**src/rtl/seg_serial_rx_pkg.sv**
```systemverilog
// rtl/seg_serial_rx_pkg.sv - shared state encoding, defaults and seven-segment table
package seg_serial_rx_pkg;

   typedef enum logic [1:0] {
      ST_IDLE  = 2'd0,
      ST_SHIFT = 2'd1,
      ST_CLOSE = 2'd2
   } rx_state_t;

   localparam int DEF_FRAME_BITS = 64;
   localparam int DEF_IDLE_CYC   = 64;

   // Entry i is the active-low pattern for hex digit i, dp bit forced high
   localparam logic [127:0] SEG_TABLE = {
      8'h8E, 8'h86, 8'hA1, 8'hC6, 8'h83, 8'h88, 8'h90, 8'h80,
      8'hF8, 8'h82, 8'h92, 8'h99, 8'hB0, 8'hA4, 8'hF9, 8'hC0
   };

   function automatic logic [7:0] seg_entry(input int idx);
      return SEG_TABLE[idx*8 +: 8];
   endfunction

endpackage

```
**src/rtl/seg_serial_rx_decode.sv**
```systemverilog
// rtl/seg_serial_rx_decode.sv - one segment byte to hex nibble with unknown-pattern flag
module seg7_decode
   import seg_serial_rx_pkg::*;
(
   input  logic [7:0] seg,
   output logic [3:0] nibble,
   output logic       err
);

   logic [7:0] key;

   assign key = seg | 8'h80;

   always_comb begin
      nibble = 4'h0;
      err    = 1'b1;
      for (int i = 0; i < 16; i++) begin
         if (key == seg_entry(i)) begin
            nibble = 4'(i);
            err    = 1'b0;
         end
      end
   end

endmodule

```
**src/rtl/seg_serial_rx.sv**
```systemverilog
// rtl/seg_serial_rx.sv - captures a serial seven-segment display stream into decoded frames
module seg_serial_rx
   import seg_serial_rx_pkg::*;
#(
   parameter int IDLE_CYC   = DEF_IDLE_CYC,
   parameter int FRAME_BITS = DEF_FRAME_BITS
) (
   input  logic        clk1,
   input  logic        rst,
   input  logic        SEG_CLK,
   input  logic        SEG_DT,
   output logic [63:0] frame,
   output logic        frame_valid,
   output logic        frame_err,
   output logic [31:0] digits,
   output logic [7:0]  dp,
   output logic [7:0]  digit_err,
   output logic        busy
);

   localparam int CW = $clog2(FRAME_BITS + 2);
   localparam int IW = $clog2(IDLE_CYC + 1);
   localparam logic [CW-1:0] CNT_FULL  = CW'(FRAME_BITS);
   localparam logic [CW-1:0] CNT_SAT   = CW'(FRAME_BITS + 1);
   localparam logic [IW-1:0] IDLE_LAST = IW'(IDLE_CYC - 1);

   rx_state_t     state, next_state;
   logic [2:0]    clk_sync;
   logic [1:0]    dt_sync;
   logic          edge_det;
   logic          bit_in;
   logic [63:0]   shreg;
   logic [CW-1:0] bit_cnt;
   logic [IW-1:0] idle_cnt;
   logic [31:0]   dec_nib;
   logic [7:0]    dec_err;
   logic [7:0]    dec_dp;

   // Third SEG_CLK flop only remembers the previous synchronized level for edge detect
   assign edge_det = clk_sync[1] & ~clk_sync[2];
   assign bit_in   = dt_sync[1];
   assign busy     = (state == ST_SHIFT);

   always_ff @(posedge clk1 or posedge rst) begin
      if (rst) begin
         clk_sync <= 3'b000;
         dt_sync  <= 2'b00;
      end else begin
         clk_sync <= {clk_sync[1:0], SEG_CLK};
         dt_sync  <= {dt_sync[0], SEG_DT};
      end
   end

   always_ff @(posedge clk1 or posedge rst) begin
      if (rst) state <= ST_IDLE;
      else     state <= next_state;
   end

   always_comb begin
      next_state = state;
      case (state)
         ST_IDLE:  if (edge_det) next_state = ST_SHIFT;
         ST_SHIFT: if (!edge_det && idle_cnt == IDLE_LAST) next_state = ST_CLOSE;
         ST_CLOSE: next_state = ST_IDLE;
         default:  next_state = ST_IDLE;
      endcase
   end

   genvar g;
   generate
      for (g = 0; g < 8; g++) begin : g_dec
         seg7_decode u_dec (
            .seg    (shreg[g*8 +: 8]),
            .nibble (dec_nib[g*4 +: 4]),
            .err    (dec_err[g])
         );
         assign dec_dp[g] = ~shreg[g*8 + 7];
      end
   endgenerate

   // Edges arriving during CLOSE fall through every branch and are dropped
   always_ff @(posedge clk1 or posedge rst) begin
      if (rst) begin
         shreg       <= '0;
         bit_cnt     <= '0;
         idle_cnt    <= '0;
         frame       <= '1;
         digits      <= '0;
         dp          <= '0;
         digit_err   <= '0;
         frame_valid <= 1'b0;
         frame_err   <= 1'b0;
      end else begin
         frame_valid <= 1'b0;
         frame_err   <= 1'b0;
         case (state)
            ST_IDLE: begin
               if (edge_det) begin
                  shreg    <= {shreg[62:0], bit_in};
                  bit_cnt  <= CW'(1);
                  idle_cnt <= '0;
               end
            end
            ST_SHIFT: begin
               if (edge_det) begin
                  shreg    <= {shreg[62:0], bit_in};
                  idle_cnt <= '0;
                  if (bit_cnt != CNT_SAT) bit_cnt <= bit_cnt + CW'(1);
               end else if (idle_cnt != IDLE_LAST) begin
                  idle_cnt <= idle_cnt + IW'(1);
               end
            end
            ST_CLOSE: begin
               if (bit_cnt == CNT_FULL) begin
                  frame       <= shreg;
                  digits      <= dec_nib;
                  dp          <= dec_dp;
                  digit_err   <= dec_err;
                  frame_valid <= 1'b1;
               end else begin
                  frame_err   <= 1'b1;
               end
            end
            default: ;
         endcase
      end
   end

endmodule

```
**config.mk**
```make
export PLATFORM = ihp-sg13g2
export DESIGN_NAME = seg_serial_rx
export DESIGN_NICKNAME = d
export VERILOG_FILES = /design/src/rtl/seg_serial_rx_pkg.sv /design/src/rtl/seg_serial_rx_decode.sv /design/src/rtl/seg_serial_rx.sv
export SDC_FILE = /design/constraint.sdc
export NUM_CORES = 1
export LEC_CHECK = 0
export ABC_AREA = 1
export BUFFER_PORTS_ARGS = -buffer_cell sg13g2_buf_1
export CORE_MARGIN = 24
export CORE_UTILIZATION = 33
export DETAILED_ROUTE_END_ITERATION = 10
export PLACE_DENSITY_LB_ADDON = 0.25
export SLEW_MARGIN = 0
export SYNTH_ARGS = -nofsm -noshare
export SYNTH_HDL_FRONTEND = slang
export SYNTH_HIERARCHICAL = 1
export SYNTH_SLANG_ARGS = --single-unit
export TNS_END_PERCENT = 10
```
**constraint.sdc**
```tcl
create_clock -name clk1 -period 3.9 [get_ports clk1]
set_input_delay 0.195 -clock clk1 [delete_from_list [all_inputs] [get_ports clk1]]
set_output_delay 0.195 -clock clk1 [all_outputs]
set_load 0.005 [all_outputs]
```
Word-level counts from Yosys, hierarchy flattened
Cells that the tools add are included.
{"block": "word_totals", "reg_bits": 199, "latchBits": 0, "mem_bits_rw": 0, "mem_bits_ro": 0, "output_inout_bits": 115, "elab_cells": 436, "n_memories": 0}
{"block": "classes", "addsub": 2, "n_mul": 0, "div_mod_pow": 0, "order_cmp": 0, "eq_ne": 131, "shifts": 0, "n_mux": 263, "n_bitwise": 10, "reduce_logical": 18}
{"cell": "4-bit 2-to-1 mux", "n": 64}
{"cell": "7-bit equality test, second input constant", "n": 33}
{"cell": "7-bit by 6-bit equality test with 1-bit output, second input constant", "n": 25}
{"cell": "7-bit by 5-bit equality test with 1-bit output, second input constant", "n": 24}
{"cell": "1-bit 2-to-1 mux", "n": 140}
{"cell": "7-bit by 2-bit equality test with 1-bit output, second input constant", "n": 16}
{"cell": "7-bit by 4-bit equality test with 1-bit output, second input constant", "n": 16}
{"cell": "3-bit 2-to-1 mux", "n": 32}
{"cell": "7-bit by 3-bit equality test with 1-bit output, second input constant", "n": 8}
{"cell": "7-bit logical NOT", "n": 8}
{"cell": "7-bit 2-to-1 mux", "n": 6}
{"cell": "2-bit 2-to-1 mux", "n": 18}
{"cell": "7-bit one-hot mux with 2 select lines", "n": 2}
{"cell": "7-bit by 1-bit adder with 7-bit output, second input constant", "n": 2}
{"cell": "1-bit inverter", "n": 9}
{"cell": "7-bit by 6-bit != test with 1-bit output, second input constant", "n": 1}
{"cell": "7-bit != test, second input constant", "n": 1}
{"cell": "2-bit by 1-bit != test with 1-bit output, second input constant", "n": 3}
{"cell": "2-bit AND reduction", "n": 3}
{"cell": "2-bit one-hot mux with 2 select lines", "n": 1}
{"cell": "4-bit AND reduction", "n": 1}
{"cell": "3-bit by 1-bit != test with 1-bit output, second input constant", "n": 1}
{"cell": "3-bit AND reduction", "n": 1}
{"cell": "2-bit by 1-bit equality test with 1-bit output, second input constant", "n": 1}
{"cell": "8 further kinds", "n": 8}

Longest topological paths before layout
Gate-level depths: netlist (run 1).
{"block": "logic_depth", "ltp_word": 17, "mapped_depth": 11}

Modules after synthesis
Netlist (run 1), hierarchy kept.
{"module": "seg_serial_rx", "n_inst": 1, "cells_per_inst": 639, "area_each_um2": 14511.6, "seq_area_each_um2": 9748.8}
{"module": "seg7_decode", "n_inst": 8, "cells_per_inst": 75, "area_each_um2": 653.2, "seq_area_each_um2": 0.0}

Worst setup path after synthesis (run 1)
OpenSTA, ideal clock, no wires.
{"block": "synth_path", "path_type": "reg-to-reg", "startpoint": "reg bit_cnt[2]", "endpoint": "reg digit_err[0]", "arrival_time_ps": 824, "slack_ps": 2958, "stages_incl_launch_ff": 9, "period_less_slack_ps": 942, "path_cell_list": "dfrbpq_1 > nor2_2 > nand3_1 > nor2_2 > nand2_1 > buf_4 > buf_16 > buf_16 > mux2_1"}
{"block": "synth_between", "elab_chain_len": 2}
{"item": "start: declaration", "line_no": "seg_serial_rx.sv:33", "source": "logic [CW-1:0] bit_cnt;"}
{"item": "start signal: assignment", "line_no": "seg_serial_rx.sv:108", "source": "if (bit_cnt != CNT_SAT) bit_cnt <= bit_cnt + CW'(1);"}
{"item": "7-bit equality test", "line_no": "seg_serial_rx.sv:114", "source": "if (bit_cnt == CNT_FULL) begin"}
{"item": "2-bit AND reduction (no source line)"}
{"item": "end signal: assignment", "line_no": "seg_serial_rx.sv:118", "source": "digit_err <= dec_err;"}
{"item": "end: declaration", "line_no": "seg_serial_rx.sv:17", "source": "output logic [7:0] digit_err,"}
No other way between the ends.
A chain may end at the register's enable or synchronous reset.

Worst setup path after layout (run 1)
{"block": "layout_path", "startpoint": "reg bit_cnt[0]", "endpoint": "reg digits[11]"}
{"block": "layout_between", "elab_chain_len": 2}
{"item": "7-bit equality test", "line_no": "seg_serial_rx.sv:114"}
{"item": "2-bit AND reduction (no source line)"}
{"item": "end signal: assignment", "line_no": "seg_serial_rx.sv:116", "source": "digits <= dec_nib;"}
{"item": "end: declaration", "line_no": "seg_serial_rx.sv:15", "source": "output logic [31:0] digits,"}
No other way between the ends.

==> results of run 1 <==
[path summary, 6_finish.rpt]
path / endpoint / slack (ps) / cells after the start
max: digits[11] / 2220 / 9
min: frame[48] / 180 / 2
max reg2reg: digits[11] / 2220 / 9
min reg2reg: clk_sync[1] / 190 / 0
max in group asynchronous: digits[7] / 2710 / 6
min in group clk1: clk_sync[1] / 190 / 0
[stage by stage]
step	cells	power, W
after global placement	1408	0.00347
after detailed placement	1408	0.00347
after CTS	1466	0.00532
final	1466	0.00528
after global routing	1466	0.00547
after floorplan	1239	0.00338
[metal layers]
layer   vias up  part of all wire, %  routed length [µm]  global-route usage, %
Metal3       75                   47               16600                   9.54
Metal2     3646                   51               17900                   12.3
Metal1     4495                    -                   -                      -
Metal5        -                0.026                   9                      0
Metal4        3                  1.5                 525                      0
[sequential cells by signal (all words and copies together) (netlist names)]
name         count
dp               8
frame_valid      1
clk_sync         3
frame           64
digits          32
frame_err        1
idle_cnt         7
bit_cnt          7
digit_err        8
dt_sync          2
state            2
shreg           64
[report_power, final]
part / switching [W] / total [W] / internal [W]
sequential: 0.000109 / 0.00301 / 0.00290
clock: 0.000616 / 0.00184 / 0.00122
combinational: 0.000251 / 0.000428 / 0.000177
total: 0.000976 / 0.00528 / 0.00430
[cell usage in the layout (no fill, tap or decap)]
master           n
dfrbpq_1       199
nand2_2        100
nand4_1          1
nor2_1         119
nor3_1          32
inv_4            1
o21ai_1         85
nor2b_2          1
nor2b_1         22
a21oi_1         14
mux2_1         102
nor2_2          80
inv_2           41
nand3_1         27
buf_2            1
nand2_1        229
nand2b_1        27
dlygate4sd3_1    2
buf_8           33
buf_16          16
inv_8            1
inv_1          118
nor3_2          17
buf_1          198
[logic make-up after synthesis]
logic type	after synthesis	share of synthesized area, %
simple gates	655	29.2
buf+inv	184	7.46
mux	102	9.38
flops	199	49.4
compound gates	99	4.55
[critical path, delay by kind of cell, from the launching register on]
kind | cells | cell delay, ps
buffers and inverters | 5 | 910
DFF | 1 | 200
muxes | 1 | 210
and+or+nand+nor | 3 | 230
[cell type report]
cell class | count | area share (%)
inverters | 154 | 4.19
repair buffers | 201 | 6.66
clock inverters | 7 | 0.172
flip-flops and latches | 199 | 43.9
clock buffers | 49 | 6.77
multi-input cells | 856 | 38.3
[synth_stat cells]
master and count:
nor3_1 32, nand3_1 27, nand2_1 229, inv_8 1
nor2_2 80, buf_4 15, nor2_1 119, dfrbpq_1 199
nand2b_1 27, buf_8 8, buf_16 2, inv_1 111
a21oi_1 14, o21ai_1 85, buf_2 5, nand2_2 100
inv_4 1, mux2_1 102, nor2b_2 1, nor2b_1 22
nand4_1 1, inv_2 41, nor3_2 17
[repair_timing]
item | in CTS | in global routing
resized for setup | 0 | 0
setup endpoints to repair | 0 | 0
endpoints found under the hold margin | 2 | 0
hold buffers | 2 | 0
==> summary.txt, run 1 <==
Status
  • Failing checks: max-fanout violations
  • Status: finished, violations left

Synth
  • Yosys cell types: 23
  • Synth Warn #: 11
  • Largest area contributor in the netlist: dfrbpq_1
  • Post-synthesis register bit count: 199
  • Synth area leaders: dfrbpq_1, mux2_1, nand2_1, nand2_2, nor2_2
  • Top cell type's share of synthesized area: 49.4%
  • Post-Syn Nets: 1243
  • Register area share after synthesis: 49.4%
  • Gate Count Post-Synth: around 1200
  • Mapped cell area: 19700 µm²
  • Syn Area/Cell: 15.9 µm²

Clock tree
  • Worst skew pair latency: between 300 and 400 ps
  • H-tree depth: 5
  • Clock slew at reported path FFs: 30 ps
  • Postcts setup bufs: 0
  • TritonCTS Buffers: between 40 and 50
  • CTS tree: built
  • Clock root cell: buf_8
  • Clock sinks: 199
  • CTS max path bufs: 3

Timing
  • Final worst path period share: 43.1%
  • Setup TNS: 0 ps
  • Final Hold Viols: 0
  • Maximum clock rate: 595 MHz
  • Worst slew pin tran: 375 ps
  • Unrepaired setup endpoints after global routing: no
  • Setup violators final: 0
  • Final min period: 1680 ps
  • Worst Skew: 8.95 ps
  • Final Max Tran Viols: 0
  • Fin Hold WS: about 180 ps
  • Max-slew headroom: between 80% and 90%
  • Max-fanout violation count: 1
  • Final WS setup: 2220 ps

Setup path
  • Reg2reg start: bit_cnt[0]
  • Critical path's slowest cell: buf_1
  • CP cell instances: inv_1, nand2_1, nor2_2, nand2_1, buf_1, buf_1, buf_1, buf_1, mux2_1
  • Startpoint types: flop
  • Critical Path End Type: flop
  • CP max FO: 8
  • CP max stage delay: 230 ps
  • CP Class: flop to flop
  • WP data arrival: 1940 ps
  • Crit path from: bit_cnt[0]
  • CP required: 4160 ps
  • Critical Path Most Common Cell: buf_1

Worst hold path
  • Worst Hold Class: input port to asynchronous set/reset pin

Global routing
  • Initial antenna violation count: 0
  • Vias in the first global route: 8786
  • Total GRT Usage: 5.41%
  • Largest net degree at the start of global routing: 17
  • Overflow after GRT: 0
  • Global-route wire length before repair: roughly 55000 µm

Floorplan
  • Io pins: 119
  • Std cell rows: 64
  • Die height: just under 300 µm
  • Initial Utilization: 33.4%
  • Die area: around 86000 µm²
  • N_taps: 0
  • Die W: roughly 300 µm
  • Core Box Area: 59100 µm²

Layout
  • Fillers: 3790
  • Multi-input logic area: between 8000 and 9000 µm²
  • Layout Nets: 1465
  • Synth-to-Final Area Change: 12.6%
  • Ratio of cells with drive above 1 in the final layout: roughly a fifth
  • Antenna diodes: 0
  • Final instance area: roughly 22000 µm²
  • Sequential Area: 9750 µm²
  • Final Core Density: 37.6%

Pwr
  • Pwr dens: between 200 and 250 nW/µm²
  • Lkg Pwr: 2410 nW
  • Max rail drop VDD: 5.93 mV

Placed design
  • Dpl cell area: 20600 µm²
  • Dpl hpwl: 27500 µm
  • Routability cong.: 0.513
  • Worst slack, placed: 2160 ps
  • IO buf count: about 120

Detailed routing
  • Vias per inst: 5.61
  • Drt total wl: 35000 µm
  • DRC viols: 0
  • First drt pass iteration count: 4
  • Drt wl/cell: roughly 24 µm
  • Via count: ~8000
  • Final ANT Viol Nets: 0
  • DR iter-0 viols: 271

Job
  • Total of max-cap violations: 0
(Power assumes the default switching activity.)
==> inputs of run 2 (changes only) <==
--- a/config.mk
+++ b/config.mk
@@ -5,7 +5,7 @@
 export SDC_FILE = /design/constraint.sdc
 export NUM_CORES = 1
 export LEC_CHECK = 0
-export ABC_AREA = 1
+export ABC_AREA = 0
 export BUFFER_PORTS_ARGS = -buffer_cell sg13g2_buf_1
 export CORE_MARGIN = 24
 export CORE_UTILIZATION = 33
==> constraint.sdc (replaced) <==
create_clock -name clk1 -period 1.4 [get_ports clk1]
set_input_delay 0.07 -clock clk1 [delete_from_list [all_inputs] [get_ports clk1]]
set_output_delay 0.07 -clock clk1 [all_outputs]
set_load 0.005 [all_outputs]
==> summary.txt, run 2 <==
Status
  • Status: finished, violations left
  • Failing checks: max-fanout violations

Timing
  • Setup TNS: 0 ps (unchanged)
  • Unrepaired setup endpoints after global routing: no
  • Final Hold Viols: 0 (unchanged)
  • Max-slew headroom: 90.5% (+5.5 points)
  • Max-fanout violation count: 1 (unchanged)
  • Worst Skew: 11.1 ps (+2.18 ps)
  • Worst slew pin tran: 238 ps (-137 ps)
  • Final Max Tran Viols: 0 (unchanged)
  • Setup violators final: 0 (unchanged)
  • Maximum clock rate: 789 MHz (+33%)
  • Final min period: 1270 ps (-414 ps)
  • Final worst path period share: 90.5% (+47 points)

Synth
  • Post-synthesis compound-gate area fraction: 10.3% (+5.7 points)
  • Synth Warn #: 11 (unchanged)
  • Top cell type's share of synthesized area: 49.0% (-0.42 points)
  • Multiplexer share of the synthesized area: 11.1% (+1.7 points)
  • Main synth FF type: dfrbpq_1
  • Top-count cell post-synth: dfrbpq_1
  • Largest area contributor in the netlist: dfrbpq_1
  • Mapped cell area: 19900 µm² (+0.85%)
  • Synth area leaders: dfrbpq_1, mux2_1, o21ai_1, nand2_1, buf_8
  • Top cells by count, synth: dfrbpq_1, o21ai_1, mux2_1, inv_1, nand2_1
  • Syn Area/Cell: 18.1 µm² (+14%)
  • Gate Count Post-Synth: 1097 (-11%)
  • XOR/XNOR share of the synthesized area: 0.146% (+0.15 points)
  • Post-Syn Nets: 1101 (-11%)
  • Largest family of logic cells by synthesized area: simple AND/OR/NAND/NOR gates
  • Post-synthesis register bit count: 199 (unchanged)
  • Yosys cell types: 35 (+52%)
  • Simple-gate share of the synthesized area: 19.1% (-10 points)
  • Register area share after synthesis: 49.0% (-0.42 points)

Clock tree
  • CTS tree: built
  • Worst skew pair latency: 390 ps (about the same)
  • Postcts setup bufs: 0 (unchanged)
  • H-tree depth: 5 (unchanged)
  • TritonCTS Buffers: 49 (unchanged)
  • CTS max path bufs: 3 (unchanged)
  • Clock slew at reported path FFs: 30 ps (about the same)
  • Clock sinks: 199 (unchanged)
  • Clock root cell: buf_8

Setup path
  • CP max FO: 8 (unchanged)
  • Crit-path leading delay family: buffers and inverters
  • Critical Path End Type: flop
  • Critical path buffers and inverters: 3 (-2)
  • WP depth: 6 (-3)
  • CP cell instances: nor4_2, nand4_1, buf_2, buf_4, buf_1, mux2_1
  • R2R depth: 6 (-3)
  • WP data arrival: 1530 ps (-410 ps)
  • CP max stage delay: 210 ps (-20 ps)
  • Reg2reg start: bit_cnt[2]
  • CP Class: flop to flop
  • Reg-to-reg endpoint: digits[23]
  • CP required: 1660 ps (-2500 ps)
  • Critical path's slowest cell: dfrbpq_1
  • Startpoint types: flop
  • Worst R2R Setup Slack: 130 ps (-2090 ps)

Layout
  • Fillers: 3757 (-0.87%)
  • Largest registers: frame (64), shreg (64), digits (32)
  • Antenna diodes: 0 (unchanged)
  • Most common cell after layout, fill and taps aside: buf_1
  • Finished Layout Cells: 1383 (-5.7%)
  • Ratio of cells with drive above 1 in the final layout: 9.91% (-9.9 points)
  • Layout Nets: 1382 (-5.7%)
  • Most frequent cells in the layout: buf_1, dfrbpq_1, o21ai_1, mux2_1, inv_1
  • Synth-to-Final Area Change: 12.1%

Placed design
  • Inst Count DP: 1325 (-5.9%)
  • Routability cong.: 0.485 (-5.4%)
  • IO buf count: 118 (unchanged)
  • Dpl hpwl: 27300 µm (-0.75%)

Global routing
  • Global-route wire length before repair: 56800 µm (+3.1%)
  • Largest net degree at the start of global routing: 17 (unchanged)
  • Vias in the first global route: 8983 (+2.2%)
  • Total GRT Usage: 5.49% (+0.074 points)
  • Overflow after GRT: 0 (unchanged)
  • Initial antenna violation count: 0 (unchanged)

Floorplan
  • Die height: 294 µm (+0.36%)
  • Std cell rows: 64 (unchanged)
  • Die area: 86200 µm² (+0.71%)
  • Core Box Area: 59300 µm² (+0.39%)
  • Initial Utilization: 33.5% (+0.15 points)
  • Io pins: 119 (unchanged)
  • N_taps: 0 (unchanged)
  • Die W: 294 µm (+0.36%)

Detailed routing
  • Via count: 8510 (+3.5%)
  • Final ANT Viol Nets: 0 (unchanged)
  • Drt total wl: 35600 µm (+1.9%)
  • Drt wl/cell: 25.8 µm (+8.0%)
  • DRC viols: 0 (unchanged)
  • First drt pass iteration count: 4 (unchanged)
  • Vias per inst: 6.15 (+9.8%)
  • DR iter-0 viols: 363 (+34%)

Pwr
  • Pwr dens: 671 nW/µm² (+180%)
  • Lkg Pwr: 2430 nW (+0.55%)
  • Max rail drop VDD: 9.80 mV (+65%)
  • Pwr Total: 0.0150 W (+180%)

Worst hold path
  • Worst Hold Class: input port to asynchronous set/reset pin

Job
  • Total of max-cap violations: 0 (unchanged)
==> run 2: layout make-up <==
class	count	area (µm²)	share of cell area, %
clock inverter	7	38.1	0.171
multi-input combinational	716	8090	36.3
sequential	199	9750	43.7
clock buffer	49	1500	6.74
timing repair buffer	305	2340	10.5
inverter	107	590	2.64
==> run 2: worst min-delay path, delay by kind of cell <==
family	cells	cell delay, ps
buf+inv	3	270
==> run 2: cells by family after synthesis <==
family	after synthesis
buffers and inverters	182
DFF	199
xor gates and xnor gates	2
muxes	121
and+or+nand+nor	396
AOI/OAI and AO/OA	197
==> run 2: where the power goes <==
part	switching [W]	internal, W
Sequential	0.000288	0.00809
Combinational	0.000781	0.000661
Clock	0.00174	0.00341
Total	0.00281	0.0122
==> run 2: per-layer routing <==
layer | wire (µm) | GRT usage, % | vias to the layer above
Metal5 | 0 | 0 | -
Metal4 | 429 | 0 | 0
Metal3 | 17000 | 9.47 | 114
Metal2 | 18200 | 12.8 | 3876
Metal1 | - | - | 4520
==> run 2: through the flow <==
step / util, % / setup slack [ps] / hold slack, ps / instance area (µm²)
floorplan: - / 249 / 102 / 19900
global placement: 34.9 / 90.7 / 188 / 20700
detailed placement: 34.9 / 88.2 / 182 / 20700
CTS: 37.6 / 63.5 / 47.4 / 22300
global route: 37.6 / 5.71 / 44.9 / 22300
finish: 37.6 / 133 / 69.4 / 22300
==> run 2: how the worst max path moves through the flow <==
stage	start	to	slack, ps
2_1_floorplan	rst	bit_cnt[0]	250
3_3_place_gp	bit_cnt[2]	digits[23]	90
3_5_place_dp	bit_cnt[2]	digits[20]	90
4_1_cts	bit_cnt[2]	digits[20]	60
5_1_grt	bit_cnt[2]	dp[3]	6
6_report	bit_cnt[2]	digits[23]	130
==> run 2: timing repair <==
action | 4_1_cts | 5_1_grt
gates resized for setup | 0 | 2
hold endpoints to repair | 2 | 0
endpoints found under the setup margin | 0 | 14
hold buffers | 2 | 0
==> inputs of run 3 (changes only) <==
--- a/config.mk
+++ b/config.mk
@@ -11,6 +11,7 @@
 export CORE_UTILIZATION = 33
 export DETAILED_ROUTE_END_ITERATION = 10
 export PLACE_DENSITY_LB_ADDON = 0.25
+export REMOVE_ABC_BUFFERS = 1
 export SLEW_MARGIN = 0
 export SYNTH_ARGS = -nofsm -noshare
 export SYNTH_HDL_FRONTEND = slang
==> constraint.sdc (replaced) <==
create_clock -name clk1 -period 1.2 [get_ports clk1]
set_input_delay 0.06 -clock clk1 [delete_from_list [all_inputs] [get_ports clk1]]
set_output_delay 0.06 -clock clk1 [all_outputs]
set_load 0.005 [all_outputs]
==> summary.txt, run 3 (synthesis results as in run 2) <==
Detailed routing
  • DRC viols: 0 (unchanged)
  • Metal3 Wirelength: 16800 µm (-1.0%)
  • Routed wl Metal4: 222 µm (-48%)
  • Drt total wl: 35700 µm (about the same)
  • Vias per inst: 6.01 (-2.2%)
  • Final ANT Viol Nets: 0 (unchanged)
  • DR iter-0 viols: 382 (+5.2%)
  • Via count: 8433 (-0.90%)
  • Drt wl/cell: 25.4 µm (-1.3%)
  • DRT Metal2 WL: 18600 µm (+2.2%)
  • First drt pass iteration count: 4 (unchanged)

Clock tree
  • Clock sinks: 199 (unchanged)
  • Worst skew pair latency: 380 ps (about the same)
  • TritonCTS Buffers: 49 (unchanged)
  • Clock root cell: buf_8
  • Clock slew at reported path FFs: 30 ps (about the same)
  • CTS max path bufs: 3 (unchanged)
  • H-tree depth: 5 (unchanged)
  • CTS tree: built

Placed design
  • Dpl hpwl: 27200 µm (-0.52%)
  • IO buf count: 118 (unchanged)
  • Inst Count DP: 1342 (+1.3%)
  • Routability cong.: 0.483 (-0.43%)

Layout
  • Final Core Density: 38.5% (+0.89 points)
  • Largest registers: frame (64), shreg (64), digits (32)
  • Fillers: 3724 (-0.88%)
  • Ratio of cells with drive above 1 in the final layout: 14.0% (+4.1 points)
  • Layout Nets: 1401 (+1.4%)
  • Most frequent cells in the layout: buf_1, dfrbpq_1, o21ai_1, inv_1, mux2_1
  • Most common cell after layout, fill and taps aside: buf_1
  • Finished Layout Cells: 1402 (+1.4%)
  • Antenna diodes: 0 (unchanged)
  • Synth-to-Final Area Change: 14.7%

Timing
  • Final min period: 1130 ps (-134 ps)
  • Setup TNS: 0 ps (unchanged)
  • Setup violators final: 0 (unchanged)
  • Unrepaired setup endpoints after global routing: yes
  • Max-slew headroom: 89.8% (-0.77 points)
  • Final Max Tran Viols: 0 (unchanged)
  • Fin Hold WS: 134 ps (+64.6 ps)
  • Final Hold Viols: 0 (unchanged)
  • Worst slew pin tran: 257 ps (+19.3 ps)
  • Maximum clock rate: 883 MHz (+12%)
  • Max-fanout violation count: 1 (unchanged)
  • Worst Skew: 5.94 ps (-5.19 ps)
  • Final worst path period share: 94.4% (+3.9 points)

Worst hold path
  • Worst Hold Class: input port to flop

Global routing
  • Overflow after GRT: 0 (unchanged)
  • Total GRT Usage: 5.39% (-0.094 points)
  • Vias in the first global route: 8864 (-1.3%)
  • Global-route wire length before repair: 56400 µm (-0.80%)
  • Initial antenna violation count: 0 (unchanged)
  • Largest net degree at the start of global routing: 17 (unchanged)

Pwr
  • Lkg Pwr: 2400 nW (-0.93%)
  • Max rail drop VDD: 24.1 mV (+150%)
  • Pwr dens: 771 nW/µm² (+15%)
  • Pwr Total: 0.0176 W (+18%)

Floorplan
  • Io pins: 119 (unchanged)
  • Die W: 294 µm (unchanged)
  • Die area: 86200 µm² (unchanged)
  • Core Box Area: 59300 µm² (unchanged)
  • Initial Utilization: 33.5% (unchanged)
  • Std cell rows: 64 (unchanged)
  • Die height: 294 µm (unchanged)
  • N_taps: 0 (unchanged)

Status
  • Failing checks: max-fanout violations
  • Status: finished, violations left

Setup path
  • Startpoint types: flop
  • Critical Path End Type: flop
  • CP required: 1440 ps (-220 ps)
  • WP data arrival: 1380 ps (-150 ps)
  • CP max FO: 7 (-1)
  • CP Class: flop to flop

Job
  • Total of max-cap violations: 0 (unchanged)
run 3: changes by cell type in the layout (fill, tap and decap cells not counted), sizes merged:
cell and change:
buf +18, dlygate4sd3 +1
run 3: metrics by stage:
stage                     setup WS, ps  area, µm²
after CTS                         13.3      22800
after floorplan                  -5020      18400
after global routing             -12.0      22800
after global placement            35.4      21100
after detailed placement          -127      21100
final                             67.1      22800
run 3: final timing paths:
path | end | slack [ps] | cells after the start | startpoint
setup / recovery | frame[54] | 70 | 7 | bit_cnt[3]
hold / removal | clk_sync[0] | 130 | 2 | SEG_CLK
setup reg to reg | frame[54] | 70 | 7 | bit_cnt[3]
hold reg to reg | clk_sync[1] | 190 | 0 | clk_sync[0]
max in group asynchronous | digits[20] | 300 | 5 | rst
min in group asynchronous | frame[31] | 340 | 3 | rst
run 3: cell type report:
type	instances	area [µm²]	area share [%]
clock buffer	49	1500	6.59
clock inverter	7	38.1	0.167
sequential	199	9750	42.7
inverter	107	584	2.56
multi-input combinational	716	8100	35.5
timing repair buffer	324	2860	12.5
run 3: metal layers:
layer,vias to the layer above,track usage (%),part of all wire [%]
Metal1,4556,-,-
Metal2,3799,12.5,52
Metal3,78,9.36,47
Metal4,0,0,0.62
Metal5,-,0,0
run 3: where the power goes:
part           internal [W]  switching, W
registers           0.00944      0.000346
clock network       0.00398       0.00206
logic              0.000866      0.000922
total                0.0143       0.00332
run 3: critical path, stage by stage, from the launching register on:
cell      delay [ps]
dfrbpq_2         180
nor4_2           150
nand4_1          160
buf_4            140
buf_8             80
buf_1            100
buf_4            110
o21ai_1           80
run 3: what timing repair did:
| action | 4_1_cts | 5_1_grt |
|---|---|---|
| hold buffers | 3 | 0 |
| pin swaps | 1 | 3 |
| endpoints found under the hold margin | 4 | 0 |
| setup buffers | 1 | 0 |
| resized for setup | 6 | 19 |
| setup endpoints to repair | 18 | 53 |
